--- src/rtl/comm_frame_gate.sv ---
// Receive front-end gate: finds a burst by sliding-window energy, drops the
// preamble and cyclic prefixes, and forwards NSYM payload symbols of 64 samples.
`timescale 1ns/1ps

module comm_frame_gate #(
  parameter int unsigned THRESH   = 400,
  parameter int unsigned PRE_LEN  = 64,
  parameter int unsigned CP_LEN   = 16,
  parameter int unsigned NSYM     = 8,
  parameter int unsigned HOLD_LEN = 32
) (
  input  logic       CLK,
  input  logic       RST,
  input  logic [7:0] adc1_i,
  input  logic [7:0] adc2_i,
  input  logic       adc_strobe,
  output logic [7:0] ad1,
  output logic [7:0] ad2,
  output logic       ad_valid,
  output logic       frame_start,
  output logic       busy,
  output logic [7:0] sym_idx
);

  localparam int unsigned DW      = 8;
  localparam int unsigned MAG_W   = 9;
  localparam int unsigned SUM_W   = 13;
  localparam int unsigned WIN_LEN = 16;
  localparam int unsigned SYM_LEN = 64;
  localparam int unsigned HIST_W  = WIN_LEN * MAG_W;

  typedef enum logic [2:0] {
    S_IDLE,
    S_PRE,
    S_CP,
    S_SYM,
    S_HOLD
  } state_t;

  state_t            r_state;
  state_t            w_state_nxt;
  logic [DW-1:0]     r_cnt;
  logic [DW-1:0]     w_cnt_nxt;
  logic [DW-1:0]     w_cnt_inc;
  logic [DW-1:0]     r_sym_idx;
  logic [DW-1:0]     w_sym_nxt;
  logic [DW-1:0]     r_ad1;
  logic [DW-1:0]     r_ad2;
  logic [DW-1:0]     w_ad1_nxt;
  logic [DW-1:0]     w_ad2_nxt;
  logic              r_valid;
  logic              w_valid_nxt;
  logic              r_fs;
  logic              w_fs_nxt;
  logic              r_busy;

  logic [HIST_W-1:0] r_hist;
  logic [SUM_W-1:0]  r_sum;
  logic [SUM_W-1:0]  w_sum_upd;
  logic [DW-1:0]     w_mag_i;
  logic [DW-1:0]     w_mag_q;
  logic [MAG_W-1:0]  w_mag;
  logic [MAG_W-1:0]  w_oldest;
  logic              w_trig;

  // Offset-binary magnitude |x-128|; 0 maps to 128, which still fits 8 bits.
  assign w_mag_i   = (adc1_i >= 8'd128) ? (adc1_i - 8'd128) : (8'd128 - adc1_i);
  assign w_mag_q   = (adc2_i >= 8'd128) ? (adc2_i - 8'd128) : (8'd128 - adc2_i);
  assign w_mag     = MAG_W'(w_mag_i) + MAG_W'(w_mag_q);
  assign w_oldest  = r_hist[HIST_W-1 -: MAG_W];
  assign w_sum_upd = r_sum + SUM_W'(w_mag) - SUM_W'(w_oldest);
  assign w_trig    = adc_strobe && (w_sum_upd >= SUM_W'(THRESH));
  assign w_cnt_inc = r_cnt + 8'd1;

  // Energy window advances on every strobe regardless of state.
  always_ff @(posedge CLK or posedge RST) begin
    if (RST) begin
      r_hist <= '0;
      r_sum  <= '0;
    end else if (adc_strobe) begin
      r_hist <= {r_hist[HIST_W-MAG_W-1:0], w_mag};
      r_sum  <= w_sum_upd;
    end
  end

  always_ff @(posedge CLK or posedge RST) begin
    if (RST) begin
      r_state   <= S_IDLE;
      r_cnt     <= '0;
      r_sym_idx <= '0;
      r_ad1     <= 8'd128;
      r_ad2     <= 8'd128;
      r_valid   <= 1'b0;
      r_fs      <= 1'b0;
      r_busy    <= 1'b0;
    end else begin
      r_state   <= w_state_nxt;
      r_cnt     <= w_cnt_nxt;
      r_sym_idx <= w_sym_nxt;
      r_ad1     <= w_ad1_nxt;
      r_ad2     <= w_ad2_nxt;
      r_valid   <= w_valid_nxt;
      r_fs      <= w_fs_nxt;
      r_busy    <= (w_state_nxt != S_IDLE);
    end
  end

  always_comb begin
    w_state_nxt = r_state;
    w_cnt_nxt   = r_cnt;
    w_sym_nxt   = r_sym_idx;
    w_ad1_nxt   = r_ad1;
    w_ad2_nxt   = r_ad2;
    w_valid_nxt = 1'b0;
    w_fs_nxt    = 1'b0;
    case (r_state)
      S_IDLE: begin
        if (w_trig) begin
          w_fs_nxt = 1'b1;
          // The trigger sample is the first preamble sample.
          if (PRE_LEN <= 1) begin
            w_state_nxt = S_CP;
            w_cnt_nxt   = '0;
          end else begin
            w_state_nxt = S_PRE;
            w_cnt_nxt   = 8'd1;
          end
        end
      end
      S_PRE: begin
        if (adc_strobe) begin
          if (w_cnt_inc == 8'(PRE_LEN)) begin
            w_state_nxt = S_CP;
            w_cnt_nxt   = '0;
          end else begin
            w_cnt_nxt = w_cnt_inc;
          end
        end
      end
      S_CP: begin
        if (adc_strobe) begin
          if (w_cnt_inc == 8'(CP_LEN)) begin
            w_state_nxt = S_SYM;
            w_cnt_nxt   = '0;
          end else begin
            w_cnt_nxt = w_cnt_inc;
          end
        end
      end
      S_SYM: begin
        if (adc_strobe) begin
          w_valid_nxt = 1'b1;
          w_ad1_nxt   = adc1_i;
          w_ad2_nxt   = adc2_i;
          if (w_cnt_inc == 8'(SYM_LEN)) begin
            w_cnt_nxt = '0;
            if (r_sym_idx == 8'(NSYM - 1)) begin
              w_state_nxt = S_HOLD;
              w_sym_nxt   = '0;
            end else begin
              w_state_nxt = S_CP;
              w_sym_nxt   = r_sym_idx + 8'd1;
            end
          end else begin
            w_cnt_nxt = w_cnt_inc;
          end
        end
      end
      S_HOLD: begin
        if (HOLD_LEN == 0) begin
          w_state_nxt = S_IDLE;
          w_cnt_nxt   = '0;
        end else if (adc_strobe) begin
          if (w_cnt_inc == 8'(HOLD_LEN)) begin
            w_state_nxt = S_IDLE;
            w_cnt_nxt   = '0;
          end else begin
            w_cnt_nxt = w_cnt_inc;
          end
        end
      end
      default: begin
        w_state_nxt = S_IDLE;
        w_cnt_nxt   = '0;
      end
    endcase
  end

  assign ad1         = r_ad1;
  assign ad2         = r_ad2;
  assign ad_valid    = r_valid;
  assign frame_start = r_fs;
  assign busy        = r_busy;
  assign sym_idx     = r_sym_idx;

endmodule

--- config.mk ---
export PLATFORM = asap7
export DESIGN_NAME = comm_frame_gate
export DESIGN_NICKNAME = d
export VERILOG_FILES = /design/src/rtl/comm_frame_gate.sv
export SDC_FILE = /design/constraint.sdc
export NUM_CORES = 1
export LEC_CHECK = 0
export BUFFER_PORTS_ARGS = -buffer_cell BUFx4_ASAP7_75t_R
export CORE_MARGIN = 2.5
export CORE_UTILIZATION = 50
export CORNER = WC
export CTS_CLUSTER_DIAMETER = 10
export DETAILED_ROUTE_END_ITERATION = 12
export GPL_ROUTABILITY_DRIVEN = 0
export PLACE_DENSITY_LB_ADDON = 0.2
export SLEW_MARGIN = 10
export SYNTH_ARGS = -nofsm -noshare
export SYNTH_HDL_FRONTEND = slang
export SYNTH_SLANG_ARGS = --single-unit
--- constraint.sdc ---
# times in ps, capacitances in fF
create_clock -name CLK -period 1760 [get_ports CLK]
set_input_delay 352 -clock CLK [delete_from_list [all_inputs] [get_ports CLK]]
set_output_delay 352 -clock CLK [all_outputs]
set_load 5 [all_outputs]
==> impl_metrics.yaml, run 1 <==
clocking:
  cts_tree: "built"
  cts_root_buffer: "BUFx4"
  path_clk_slew_ps: 29
  ctsLongestPathBuffers: 2
  cts_buffers: 17
  post_cts_resized: 0
  htree_levels: 4
  postCtsSetupBuffers: 0
  holdBufCountCts: 0
  cts_sinks: 195
  clock_latency_ps: 128
route:
  dr.pass1.iters: 3
  dr_wl_m3_mm: 1.066
  postRouteWirelength_mm: 2.306
  wl_m4_microns: 240
  ant_nets: 0
  vias: 8908
  wl_per_cell_microns: 1.706
  routed_via_density: 6.589
  wl_m2_microns: 969
  drc: 0
  drtIter0Drc: 325
cells_and_area:
  layout_common_cells: "DFFASRHQNx1, TIEHIx1, OA21x2"
  n_fill_cell: 1491
  regArea_sq_um: 73.92
  multi_input_area_sq_um: 64.74
  n_antenna_cell: 0
  drive_gt1_share_pct: 29.28
  fin_util_pct: 57.63
  nNetsFinal: 1244
  area_growth_pct: 13.18
setup_path:
  cp_common_cell: "FAx1"
  start_kind: "primary input"
  criticalPathCategory: "primary input to flip-flop"
  crit_slowest_cell: "FAx1"
  crit_required_ps: 1839
  worst-endpoint-arrival_ps: 1360
  cp_slowest_stage_delay_ps: 122
  end_kind: "flip-flop"
  cp_cell_sequence: "BUFx4, INVx1, OR3x1, NAND2x1, FAx1, FAx1, FAx1, INVx1, FAx1, INVx1, FAx1, INVx1, OA211x2, OA31x2, OR4x1, AND3x1, NAND3x1, NOR3x1, OAI22x1"
  cp_max_fo: 7
logic_synthesis:
  synth.cell_area_sq_um: 148.7
  synth_seq_area_share_pct: 49.70
  synth_area_leader_cell: "DFFASRHQNx1"
  ys_ff_latch: 195
  yosys.cell_types.count: 41
  yosysWarnings: 1
  synthTopCellsByArea: "DFFASRHQNx1, OA21x2, NAND2x1"
  async_flop_share_pct: 100.0
  ys.flop_type: "DFFASRHQNx1"
  syn_inst: 996
  yosys.area.top_type_share_pct: 49.70
  avgSynthCellArea_sq_um: 0.1493
run:
  max-cap-violations: 0
sta:
  worst_pin_slew_ps: 260.8
  max_freq_mhz: 780.5
  drv_slew: 0
  worst_slack_ps: 478.8
  hold_viol: 0
  rsz0062_at_grt: "no"
  finalClockSkew_ps: 9.323
  post-route-period-util_pct: 72.79
  setup_viol_count_final: 0
  relSlewSlack_pct: 18.50
  min_period_ps: 1281
  setup_tns_ps: 0
power:
  vdd_drop_max_uv: 885.9
  p_total_uw: 381.7
  p_leak_uw: 1.545
  powerDensity_nw_per_um2: 2267
floorplan:
  die_h_microns: 22.25
  core_sq_um: 292.1
  initial_core_util_pct: 50.92
  die_x_microns: 22.25
  ios: 46
  fp-row-count: 63
  dieArea_sq_um: 494.9
global_routing:
  grt_pass1_vias: 7993
  grt_pass1_wl_mm: 3.844
  grt_use_total_pct: 5.635
  grt_max_degree: 79
  grt-ovfl-total: 0
placed_design:
  pre_cts_slack_ps: 362.5
  io_buffers: 45
  dp.final_hpwl_mm: 1.598
outcome:
  status: "finished clean"
min_path:
  hold_path.class: "flip-flop to flip-flop"
## layer usage
metal	up-vias	global-route usage, %	share of wire (%)
M1	3428	-	-
M2	5115	13.71	42
M3	338	10.15	46
M4	27	2.764	10
M5	0	1.114	1.3
M6	0	0	0
M7	-	0	0
## sequential cells by signal, summed over array words and instances, names as in the netlist
name / flops
sym_idx: 8
ad2: 8
busy: 1
frame_start: 1
ad_valid: 1
r_hist: 144
r_sum: 13
ad1: 8
r_cnt: 8
r_state: 3
## critical path: cells and delay by family
| kind | cells | cell delay (ps) |
|---|---|---|
| AND/OR/NAND/NOR | 6 | 281 |
| adder cells (fa/ha/maj) | 5 | 414 |
| buffers and inverters | 5 | 164 |
| AO/OA/AOI/OAI | 3 | 145 |
## final cells by class
type / instances / share of cell area, %
Clock buffer: 21 / 2.390
Clock inverter: 11 / 0.9181
Inverter: 144 / 3.794
Multi-Input combinational cell: 606 / 38.45
Sequential cell: 195 / 43.91
Tap cell: 126 / 2.183
Tie cell: 195 / 5.067
Timing Repair Buffer: 54 / 3.283
## cell families after synthesis
| family | Yosys count | share of synthesized area [%] |
|---|---|---|
| compound gates | 248 | 18.51 |
| fa+ha+maj | 21 | 2.441 |
| buf+inv | 194 | 6.744 |
| xor+xnor | 44 | 4.764 |
| flops | 195 | 49.70 |
| other cells | 1 | 0.02941 |
| simple gates | 293 | 17.81 |
## cell usage after synthesis, types with 4 or more instances
cell type and n:
DFFASRHQNx1 195, OA21x2 155, NAND2x1 151, INVx1 144, BUFx2 48, OR3x1 33, XNOR2x2 32, AND2x2 28
AND3x1 26, AO21x1 25, AOI21x1 18, NOR2x1 16, OAI21x1 16, FAx1 12, OR2x2 12, OR4x1 10
XOR2x2 10, MAJx2 9, OA211x2 7, AND4x1 5, OA31x2 5, AO32x1 4, OR4x2 4
## final timing paths
| path | to | slack, ps | startpoint | cells after the start |
|---|---|---|---|---|
| max in group asynchronous | ad2[7]$_DFFE_PP1P_ | 1176 | RST | 3 |
| min reg2reg | r_hist[9]$_DFFE_PP0P_ | 82 | r_hist[9]$_DFFE_PP0P_ | 1 |
| max reg2reg | r_cnt[5]$_DFFE_PP0P_ | 867 | r_hist[136]$_DFFE_PP0P_ | 15 |
| min | r_hist[9]$_DFFE_PP0P_ | 82 | r_hist[9]$_DFFE_PP0P_ | 1 |
| max | r_cnt[5]$_DFFE_PP0P_ | 479 | adc1_i[0] | 19 |
| min in group asynchronous | r_hist[85]$_DFFE_PP0P_ | 283 | RST | 2 |
## power by group
part | total, uW | switching [uW] | internal, uW
Combinational | 165 | 81.8 | 82.1
Sequential | 136 | 14.5 | 121
Clock | 81.3 | 40.3 | 40.8
## metrics by stage
step           cells  cell area (sq um)  hold WS [ps]
6_report        1352              168.3         82.35
3_5_place_dp    1317              162.6         83.83
4_1_cts         1349              168.1         83.48
3_3_place_gp    1317              162.6         82.91
5_1_grt         1352              168.3         85.42
2_1_floorplan   1190              157.2         79.42
Note: power is estimated with default switching activity, not from simulation.
==> run 2, diff against run 1 <==
Clock period 1760 ps to 1100 ps, I/O delays scaled along.
==> impl_metrics.yaml, run 2 (same netlist as run 1, synthesis figures left out) <==
clocking:
  cts_sinks: 195
  cts_tree: "built"
  htree_levels: 4
  post_cts_resized: 0
  cts_root_buffer: "BUFx4"
  path_clk_slew_ps: 25
  cts_buffers: 17
  postCtsSetupBuffers: 0
  clock_latency_ps: 129
  holdBufCountCts: 0
  ctsLongestPathBuffers: 2
cells_and_area:
  drive_gt1_share_pct: 33.51
  layout_common_cells: "DFFASRHQNx1, TIEHIx1, OA21x2"
  area_growth_pct: 18.02
  n_antenna_cell: 0
  nNetsFinal: 1319
  top_register: "r_hist"
  final_cell_area_sq_um: 175.5
  top_regs: "r_hist: 144 flops, r_sum: 13 flops"
  largest_register_ffs: 144
  n_fill_cell: 1521
sta:
  setup_viol_count_final: 0
  finalClockSkew_ps: 9.866
  worst_slack_ps: 30.69
  rsz0062_at_grt: "no"
  max_freq_mhz: 935.2
  worst_pin_slew_ps: 276.8
  min_period_ps: 1069
  hold_viol: 0
  relSlewSlack_pct: 13.52
  post-route-period-util_pct: 97.21
  drv_slew: 0
power:
  p_leak_uw: 1.645
  switching_share_pct: 35.07
  clkPwrFrac_pct: 20.6
  p_switching_uw: 230.4
  powerDensity_nw_per_um2: 3743
  vdd_drop_max_uv: 1850
  combinationalPowerShare_pct: 46.4
  p_int_uw: 425.0
  seqPwrFrac_pct: 33.0
route:
  routed_via_density: 6.391
  postRouteWirelength_mm: 2.387
  vias: 9120
  drc: 0
  wl_per_cell_microns: 1.673
  drtIter0Drc: 249
  ant_nets: 0
  dr.pass1.iters: 4
floorplan:
  core_sq_um: 292.1
  fp-row-count: 63
  initial_core_util_pct: 50.92
  die_x_microns: 22.25
  die_h_microns: 22.25
  dieArea_sq_um: 494.9
  ios: 46
setup_path:
  crit_end: "r_cnt[3]$_DFFE_PP0P_"
  reg2reg_from: "r_sum[1]$_DFFE_PP0P_"
  cp_cell_sequence: "BUFx4, INVx1, OR3x1, BUFx2, AO32x1, AO33x2, MAJx2, MAJx2, BUFx2, AOI21x1, OR2x2, FAx1, XOR2x2, OR4x1, AO31x2, AND3x1, XNOR2x2, OA31x2, NOR3x1, AO21x1"
  criticalPathCategory: "primary input to flip-flop"
  cp_max_fo: 7
  r2r_end: "r_cnt[3]$_DFFE_PP0P_"
  start_kind: "primary input"
  crit_slowest_cell: "FAx1"
  worst-endpoint-arrival_ps: 1155
  critPathTopFamily: "compound AO/OA/AOI/OAI gates"
  end_kind: "flip-flop"
  cp_slowest_stage_delay_ps: 127
  regToRegSetupSlack_ps: 253
  cp_num_buf_inv: 4
  cp.depth: 20
  crit_required_ps: 1186
  r2r_cells: 14
  startpoint: "adc1_i[0]"
global_routing:
  grt_pass1_vias: 8399
  grt-ovfl-total: 0
  grt_pass1_wl_mm: 4.017
  grt_max_degree: 84
  grt_use_total_pct: 5.897
outcome:
  status: "finished clean"
run:
  max-cap-violations: 0
min_path:
  min_from: "r_sum[8]$_DFFE_PP0P_"
  hold_path.class: "flip-flop to flip-flop"
placed_design:
  pre_cts_slack_ps: -85.16
  placedInstanceArea_sq_um: 169.0
  dp.final_hpwl_mm: 1.655
  io_buffers: 45
[run 2: changes by cell type in the layout (fill, tap and decap cells not counted), moves of 2 or more]
cell and change:
BUFx6f +6, INVx8 -3, BUFx2 +61, CKINVDCx8 +2, BUFx3 +9, BUFx5 -2
[run 2: worst min path at each step]
stage                      endpoint  slack (ps)  depth (start not counted)
4_1_cts        r_sum[8]$_DFFE_PP0P_          83                          1
3_5_place_dp   r_sum[8]$_DFFE_PP0P_          83                          1
5_1_grt        r_sum[8]$_DFFE_PP0P_          87                          1
6_report       r_sum[8]$_DFFE_PP0P_          82                          1
3_3_place_gp   r_sum[8]$_DFFE_PP0P_          82                          1
2_1_floorplan  r_sum[8]$_DFFE_PP0P_          79                          1
[run 2: cell type report]
cell class | instances | area (sq um) | area share (%)
clock buffers | 22 | 4.330 | 2.467
flip-flops and latches | 195 | 73.92 | 42.11
multi-input cells | 606 | 64.98 | 37.02
repair buffers | 129 | 11.47 | 6.537
well taps | 126 | 3.674 | 2.093
clock inverters | 10 | 2.202 | 1.254
tie cells | 195 | 8.529 | 4.859
inverters | 144 | 6.415 | 3.655
[run 2: metrics by stage]
| stage | setup TNS, ps | instances | hold slack [ps] | utilization (%) | power [uW] |
|---|---|---|---|---|---|
| floorplan | -347.2 | 1190 | 79.42 | - | 458.5 |
| global placement | -729.9 | 1395 | 82.22 | 57.86 | 521.9 |
| detailed placement | -823.0 | 1395 | 83.38 | 57.86 | 524.9 |
| CTS | 0 | 1427 | 83.05 | 60.09 | 659.4 |
| global route | 0 | 1427 | 86.56 | 60.09 | 681.7 |
| finish | 0 | 1427 | 82.02 | 60.09 | 657.0 |
[run 2: per-layer routing]
metal	up-vias	track usage [%]	wire, microns
M2	5185	14.26	990
M7	-	0	0
M3	319	11.23	1160
M1	3574	-	-
M6	0	0	0
M4	42	2.038	197
M5	0	1.321	39
[run 2: power by group through the flow]
| stage | clock [uW] | sequential, uW | combinational [uW] |
|---|---|---|---|
| floorplan | 0 | 216 | 242 |
| global placement | 0 | 220 | 302 |
| detailed placement | 0 | 220 | 305 |
| CTS | 137 | 217 | 306 |
| global route | 142 | 219 | 321 |
| finish | 135 | 217 | 305 |
==> run 3, diff against run 2 <==
Settings changed: CORE_ASPECT_RATIO set to 1.1.
==> impl_metrics.yaml, run 3 (same netlist as run 1, synthesis figures left out) <==
sta:
  worst_slack_ps: 33.51
  min_period_ps: 1066
  post-route-period-util_pct: 96.95
  worst_pin_slew_ps: 293.0
  max_freq_mhz: 937.7
  drv_slew: 0
  rsz0062_at_grt: "no"
  setup_tns_ps: 0
  setup_viol_count_final: 0
  finalClockSkew_ps: 9.008
  relSlewSlack_pct: 8.438
  hold_viol: 0
cells_and_area:
  layout_common_cells: "DFFASRHQNx1, TIEHIx1, OA21x2"
  n_fill_cell: 1535
  n_antenna_cell: 0
  fin_cells: 1431
  drive_gt1_share_pct: 33.41
  nNetsFinal: 1317
  area_growth_pct: 17.65
  fin_util_pct: 60.01
  top_register: "r_hist"
  top_regs: "r_hist: 144 flops, r_sum: 13 flops"
  largest_register_ffs: 144
  final_cell_area_sq_um: 175.0
min_path:
  hold_path.class: "flip-flop to flip-flop"
power:
  clkPwrFrac_pct: 19.9
  p_switching_uw: 226.9
  seqPwrFrac_pct: 33.3
  powerDensity_nw_per_um2: 3721
  p_int_uw: 422.5
  combinationalPowerShare_pct: 46.8
  p_leak_uw: 1.638
  vdd_drop_max_uv: 1899
  switching_share_pct: 34.85
global_routing:
  grt_pass1_vias: 8622
  grt_use_total_pct: 6.034
  grt_pass1_wl_mm: 4.049
  grt-ovfl-total: 0
  grt_max_degree: 104
route:
  wl_per_cell_microns: 1.681
  ant_nets: 0
  postRouteWirelength_mm: 2.405
  drtIter0Drc: 244
  dr.pass1.iters: 3
  drc: 0
  vias: 9148
  routed_via_density: 6.393
placed_design:
  io_buffers: 45
  placedInstanceArea_sq_um: 169.1
  place_inst: 1399
  dp.final_hpwl_mm: 1.672
  pre_cts_slack_ps: -87.28
setup_path:
  critPathTopFamily: "adder cells"
  worst-endpoint-arrival_ps: 1153
  cp_cell_sequence: "BUFx4, INVx1, OR3x1, NAND2x1, FAx1, BUFx3, FAx1, FAx1, INVx1, FAx1, INVx1, FAx1, BUFx3, AO221x1, AO31x2, AND3x1, XNOR2x2, OA31x2, NOR3x1, AO21x1"
  cp_slowest_stage_delay_ps: 91
  cp_num_buf_inv: 6
  criticalPathCategory: "primary input to flip-flop"
  cp_max_fo: 7
  cp_common_cell: "FAx1"
  end_kind: "flip-flop"
  start_kind: "primary input"
  crit_slowest_cell: "FAx1"
  crit_required_ps: 1187
floorplan:
  die_x_microns: 21.44
  die_h_microns: 23.09
  dieArea_sq_um: 495.1
  core_sq_um: 291.6
  fp-row-count: 66
  initial_core_util_pct: 51.01
  ios: 46
clocking:
  post_cts_resized: 0
  clock_latency_ps: 128
  cts_sinks: 195
  postCtsSetupBuffers: 0
  ctsLongestPathBuffers: 2
  cts_root_buffer: "BUFx4"
  path_clk_slew_ps: 26
  cts_tree: "built"
  htree_levels: 4
  holdBufCountCts: 0
  cts_buffers: 17
run:
  max-cap-violations: 0
outcome:
  status: "finished clean"
## run 3: changes by cell type in the layout (fill, tap and decap cells not counted), sizes merged
cell and delta:
INV +2, CKINVDC -2, BUF -2
## run 3: path summary, 6_finish.rpt
check / startpoint / endpoint / slack, ps / depth (start not counted)
max in group asynchronous: RST / sym_idx[1]$_DFFE_PP0P_ / 734 / 3
min in group asynchronous: RST / r_hist[87]$_DFFE_PP0P_ / 125 / 2
worst max-delay path: adc1_i[0] / r_cnt[4]$_DFFE_PP0P_ / 34 / 20
worst max register to register: r_sum[1]$_DFFE_PP0P_ / r_cnt[4]$_DFFE_PP0P_ / 252 / 14
worst min-delay path: r_sum[8]$_DFFE_PP0P_ / r_sum[8]$_DFFE_PP0P_ / 83 / 1
worst min register to register: r_sum[8]$_DFFE_PP0P_ / r_sum[8]$_DFFE_PP0P_ / 83 / 1
## run 3: worst reg2reg max path, stage delays in order (launching register included)
cell and delay (ps):
DFFASRHQNx1 113, FAx1 107, FAx1 47, INVx1 30, FAx1 37, INVx1 39, FAx1 52, BUFx3 52
AO221x1 55, AO31x2 41, AND3x1 39, XNOR2x2 57, OA31x2 45, NOR3x1 56, AO21x1 46
## run 3: metrics by stage
| step | hold slack (ps) | total power (uW) |
|---|---|---|
| CTS | 83.10 | 654.5 |
| detailed placement | 83.39 | 524.7 |
| finish | 82.73 | 651.1 |
| global placement | 81.80 | 521.1 |
| global route | 86.26 | 675.7 |
| floorplan | 79.42 | 458.5 |
## run 3: metal layers
metal,up-vias,wire [microns],GRT usage (%)
M5,2,40,1.267
M1,3571,-,-
M7,-,0,0
M4,41,192,2.250
M3,318,1203,12.03
M6,0,0,0
M2,5216,968,13.91
## run 3: power by group through the flow
stage / Clock, uW / Combinational, uW / Sequential [uW]
after detailed placement: 0 / 304 / 220
after CTS: 131 / 306 / 217
after global placement: 0 / 301 / 220
final: 129 / 305 / 217
after global routing: 137 / 320 / 219
after floorplan: 0 / 242 / 216
## run 3: area by class of cell
cell class,instances,area [sq um],area share [%]
Sequential cell,195,73.92,42.25
Multi-Input combinational cell,606,64.98,37.14
Clock buffer,22,4.257,2.433
Timing Repair Buffer,127,11.36,6.491
Inverter,144,6.415,3.666
Clock inverter,10,1.662,0.9499
Tap cell,132,3.849,2.200
Tie cell,195,8.529,4.875
